--- config.mk ---
export PLATFORM = asap7
export DESIGN_NAME = noc_mem_responder
export DESIGN_NICKNAME = d
export VERILOG_FILES = /design/src/rtl/noc_mem_responder.sv
export SDC_FILE = /design/constraint.sdc
export NUM_CORES = 2
export LEC_CHECK = 0
export BUFFER_PORTS_ARGS = -buffer_cell BUFx2_ASAP7_75t_R
export CAP_MARGIN = 15
export CORE_ASPECT_RATIO = 1.2
export CORE_MARGIN = 2
export CORE_UTILIZATION = 25
export CORNER = BC
export CTS_CLUSTER_DIAMETER = 20
export DETAILED_ROUTE_END_ITERATION = 8
export GPL_TIMING_DRIVEN = 0
export SLEW_MARGIN = 20
export SYNTH_ARGS = -nofsm -noshare
export SYNTH_HDL_FRONTEND = slang
export SYNTH_SLANG_ARGS = --single-unit
--- constraint.sdc ---
# times in ps, capacitances in fF
create_clock -name clk -period 790 [get_ports clk]
set_clock_uncertainty 20 [all_clocks]
set_input_delay 118.5 -clock clk [delete_from_list [all_inputs] [get_ports clk]]
set_output_delay 118.5 -clock clk [all_outputs]
set_load 2 [all_outputs]
--- src/rtl/noc_mem_responder.sv ---
`default_nettype none
// noc_mem_responder: memory-side NoC endpoint; buffers request flits, performs them on a local
// word memory and returns one response flit per request addressed back to the requester.  Rev 1.0
module noc_mem_responder #(
   parameter int ADDR_WIDTH = 16,
   parameter int DATA_WIDTH = 128,
   parameter int ROUTE_BITS = 2,
   parameter int REQ_DEPTH  = 2,
   parameter int MEM_DEPTH  = 16,
   parameter int MEM_ID     = 0
) (
   input  logic                             clk,
   input  logic                             rst_l,
   input  logic                             req_enq,
   input  logic [ADDR_WIDTH+DATA_WIDTH-1:0] req_in,
   output logic                             req_full,
   output logic                             resp_enq,
   output logic [ADDR_WIDTH+DATA_WIDTH-1:0] resp_out,
   input  logic                             resp_full_downstream,
   output logic                             busy
);
   localparam int FW  = ADDR_WIDTH + DATA_WIDTH;
   localparam int MIW = $clog2(MEM_DEPTH);
   localparam int PW  = $clog2(REQ_DEPTH);
   localparam int OPB = ADDR_WIDTH - 2*ROUTE_BITS - 1;

   localparam logic [1:0] IDLE = 2'd0;
   localparam logic [1:0] READ = 2'd1;
   localparam logic [1:0] SEND = 2'd2;

   logic [FW-1:0]         req_buf [REQ_DEPTH];
   logic [PW-1:0]         wr_ptr;
   logic [PW-1:0]         rd_ptr;
   logic [PW:0]           count;
   logic [1:0]            state;
   logic [DATA_WIDTH-1:0] mem [MEM_DEPTH];
   logic [DATA_WIDTH-1:0] mem_rdata;
   logic [ADDR_WIDTH-1:0] resp_addr;
   logic [DATA_WIDTH-1:0] resp_data;

   logic                  push;
   logic                  pop;
   logic [FW-1:0]         head;
   logic [ADDR_WIDTH-1:0] head_addr;
   logic [DATA_WIDTH-1:0] head_data;
   logic                  head_wr;
   logic [MIW-1:0]        head_idx;
   logic [ADDR_WIDTH-1:0] hdr_resp;
   logic                  unused_hdr;

   assign req_full  = (count == (PW+1)'(REQ_DEPTH));
   assign push      = req_enq && !req_full;
   assign pop       = (state == IDLE) && (count != '0);
   assign head      = req_buf[rd_ptr];
   assign head_addr = head[FW-1 -: ADDR_WIDTH];
   assign head_data = head[DATA_WIDTH-1:0];
   assign head_wr   = head_addr[OPB];
   assign head_idx  = head_addr[MIW-1:0];
   // destination and padding bits of the request header carry no meaning here
   assign unused_hdr = ^head_addr;

   always_comb begin
      hdr_resp                                   = '0;
      hdr_resp[ADDR_WIDTH-1 -: ROUTE_BITS]       = head_addr[ADDR_WIDTH-ROUTE_BITS-1 -: ROUTE_BITS];
      hdr_resp[ADDR_WIDTH-ROUTE_BITS-1 -: ROUTE_BITS] = ROUTE_BITS'(MEM_ID);
      hdr_resp[OPB]                              = head_wr;
      hdr_resp[MIW-1:0]                          = head_idx;
   end

   always_ff @(posedge clk) begin
      if (push)
         req_buf[wr_ptr] <= req_in;
   end

   always_ff @(posedge clk or negedge rst_l) begin
      if (!rst_l) begin
         wr_ptr <= '0;
         rd_ptr <= '0;
         count  <= '0;
      end else begin
         if (push)
            wr_ptr <= wr_ptr + 1'b1;
         if (pop)
            rd_ptr <= rd_ptr + 1'b1;
         case ({push, pop})
            2'b10:   count <= count + 1'b1;
            2'b01:   count <= count - 1'b1;
            default: count <= count;
         endcase
      end
   end

   // single-port word memory: write or registered read, issued at pop time
   always_ff @(posedge clk) begin
      if (pop && head_wr)
         mem[head_idx] <= head_data;
      if (pop && !head_wr)
         mem_rdata <= mem[head_idx];
   end

   always_ff @(posedge clk or negedge rst_l) begin
      if (!rst_l) begin
         state     <= IDLE;
         resp_addr <= '0;
         resp_data <= '0;
      end else begin
         case (state)
            IDLE: begin
               if (pop) begin
                  resp_addr <= hdr_resp;
                  if (head_wr) begin
                     resp_data <= head_data;
                     state     <= SEND;
                  end else begin
                     state     <= READ;
                  end
               end
            end
            READ: begin
               resp_data <= mem_rdata;
               state     <= SEND;
            end
            SEND: begin
               if (!resp_full_downstream)
                  state <= IDLE;
            end
            default: state <= IDLE;
         endcase
      end
   end

   assign resp_enq = (state == SEND) && !resp_full_downstream;
   assign resp_out = {resp_addr, resp_data};
   assign busy     = (state != IDLE) || (count != '0);

endmodule
`default_nettype wire
==> run metrics <==
Rel. slew slack=0.143; design area=roughly 0.0018 sq mm; max_cap viols=0; # fillers=around 28000; IO Pins=just under 300; clock buffer depth=3; Async SR Flop Fraction=0.0545; # Post-CTS Setup Buffers=0; Power Density=between 15000 and 20000 mW/mm^2; Worst setup EP type=flip-flop; sequential share of the synthesized area=0.466; CP arrival=approximately 510 ps; RSZ-0062 raised after global routing=no; Layout area overhead=9.17%; fin. max-slew vios=0; status=finished clean; ranking of synthesized cells by area=DFFHQNx1, AO21x1, NOR2x1, AO22x1, INVx1; Via density=approximately 8; gr ovfl total=0; Synthesis Warnings=1; Mapped Avg Cell Area=around 0.13 sq um; Die Wd=78.1 um; routed wire length per instance=around 3.6 um; Yosys cell types=33; Synth area leader=DFFHQNx1; placed cell area=around 0.0017 sq mm; Leakage=just over 1 uW; worst-skew pair later-pin latency=109 ps; Final #Nets=between 10000 and 15000; vias post-DR=about 120k; CTS tree=done; Worst Tran Pin Value=274 ps; GPL Wtd Cong=just under 0.6; final wirelength=roughly 52 mm; startpoint types=flip-flop; Global Route Usage Sum=0.0824; TritonRoute pass-1 iters=7; first-pass GRT wire length=a little over 70 mm; WP data required=roughly 860 ps; share of cells above drive strength 1=0.196; commonest cells in the netlist=DFFHQNx1, INVx1, AO21x1; # DRC=0; I/O Buffers=approximately 280; peak supply drop=5.03 mV; # diodes=0; CP max FO=10; main flop type after synthesis=DFFHQNx1; initial core utilization=0.251; H-tree level count=3; pin count of the biggest net entering global routing=41; Worst-path clk slew=between 15 and 20 ps; most frequent cell after synthesis=DFFHQNx1; die area=about 0.0073 sq mm; row count=between 300 and 400; die extent in y=just over 90 um; #FFs+latches synth=2587; Final setup viols=0; DRT antenna net count=0; min-delay worst type=reg -> reg; Tcrit/Tclk final=0.559; Post-DP HPWL=37.6 mm; Initial DRC Count=2995; fin crit period=approximately 440 ps; WS Path Type=reg -> reg; area fraction of the dominant cell type after synthesis=0.433; maximum clock frequency=2270 MHz; post-synthesis cell area=0.00165 sq mm; core box area=roughly 0.0066 sq mm; setup TNS=0 ps; CTS Buf Count=between 100 and 150; vias in the first global route=98500; root buffer cell=BUFx24; final hold viol count=0; CTS Sinks=2587; Syn Inst Count=~13000
==> critical path: stages, from the launching register on <==
cell         delay (ps)
DFFASRHQNx1          54
BUFx6f               24
BUFx2                36
BUFx2                49
BUFx2                44
AND2x2               21
AOI21x1              34
BUFx2                37
OA21x2               21
==> sequential cells by signal (all words and copies together), names as in the netlist <==
name       flops
req_buf      270
resp_data    128
count          2
rd_ptr         1
resp_addr      7
mem         2048
wr_ptr         1
state          2
mem_rdata    128
==> placed cells by master, fill, tap and decap left out, types with 2 or more instances in the layout <==
| master | count |
|---|---|
| OA21x2 | 391 |
| BUFx2 | 1328 |
| OAI22x1 | 92 |
| CKINVDCx20 | 2 |
| AOI22x1 | 3 |
| BUFx6f | 80 |
| DFFHQNx1 | 2446 |
| NOR2x2 | 2 |
| TIELOx1 | 9 |
| BUFx24 | 138 |
| AO32x1 | 7 |
| AO221x1 | 513 |
| NOR2x1 | 1939 |
| BUFx5 | 5 |
| AO22x1 | 676 |
| INVx1 | 2017 |
| DFFASRHQNx1 | 141 |
| INVx5 | 5 |
| AND2x2 | 136 |
| AND3x1 | 8 |
| AO21x1 | 1943 |
| INVx3 | 22 |
| BUFx12 | 21 |
| TIEHIx1 | 141 |
| OA211x2 | 129 |
| AOI21x1 | 259 |
| AND4x1 | 13 |
| OAI21x1 | 2 |
| BUFx16f | 3 |
| OA31x2 | 128 |
| BUFx3 | 202 |
| NAND2x1 | 652 |
| BUFx4f | 50 |
| BUFx8 | 2 |
| OR3x1 | 8 |
==> logic make-up after synthesis <==
family / share of synthesized area
buffers and inverters: 0.107
AO/OA/AOI/OAI: 0.280
other: 0.0000531
XOR/XNOR: 0.0000974
flip-flops: 0.466
AND/OR/NAND/NOR: 0.147
==> power breakdown <==
| group | leakage [uW] | internal (uW) | switching (uW) | total [uW] |
|---|---|---|---|---|
| logic | 0.585 | 6370 | 7390 | 13800 |
| registers | 0.361 | 9240 | 1740 | 11000 |
| clock network | 0.0733 | 2650 | 1830 | 4480 |
==> final timing paths <==
| check | start | endpoint | slack [ps] | depth (start not counted) |
|---|---|---|---|---|
| worst max-delay path | rd_ptr | mem[1][94] | 349 | 8 |
| worst min-delay path | mem_rdata[51] | resp_data[51] | 6 | 1 |
| worst max register to register | rd_ptr | mem[1][94] | 349 | 8 |
| worst min register to register | mem_rdata[51] | resp_data[51] | 6 | 1 |
| max in group asynchronous | rst_l | resp_data[0] | 529 | 5 |
| min in group asynchronous | rst_l | resp_data[47] | 33 | 3 |
==> layer usage <==
metal,GRT usage,wire length (um)
M7,0,0
M6,0,28
M5,0.0117,1170
M4,0.0260,5680
M3,0.166,24600
M2,0.197,20600
==> through the flow <==
step | hold WS [ps] | utilization | setup slack [ps] | std cells | power [uW]
after detailed placement | 16.5 | 0.260 | 357 | 14000 | 24700
after global routing | 5.23 | 0.274 | 325 | 14500 | 30000
after floorplan | 15.9 | - | 508 | 12700 | 21800
after CTS | 0.00308 | 0.274 | 334 | 14500 | 29200
final | 5.99 | 0.274 | 349 | 14500 | 29200
after global placement | 16.4 | 0.260 | 348 | 14000 | 24700
==> cell type report <==
class / instances / area, sq um / share of cell area
sequential: 2587 / 767 / 0.426
multi-input combinational: 6904 / 704 / 0.391
inverter: 2018 / 88.3 / 0.0491
buffer: 1065 / 88.1 / 0.0490
clock buffer: 196 / 69.0 / 0.0384
timing repair buffer: 569 / 42.3 / 0.0235
tap: 986 / 28.8 / 0.0160
tie: 150 / 6.56 / 0.00365
clock inverter: 35 / 4.59 / 0.00255
==> timing repair <==
item | CTS | global route
endpoints found under the hold margin | 298 | 0
resized for setup | 0 | 0
endpoints found under the setup margin | 0 | 0
hold buffers | 290 | 0
No activity file was read; power rests on OpenSTA's default activity.
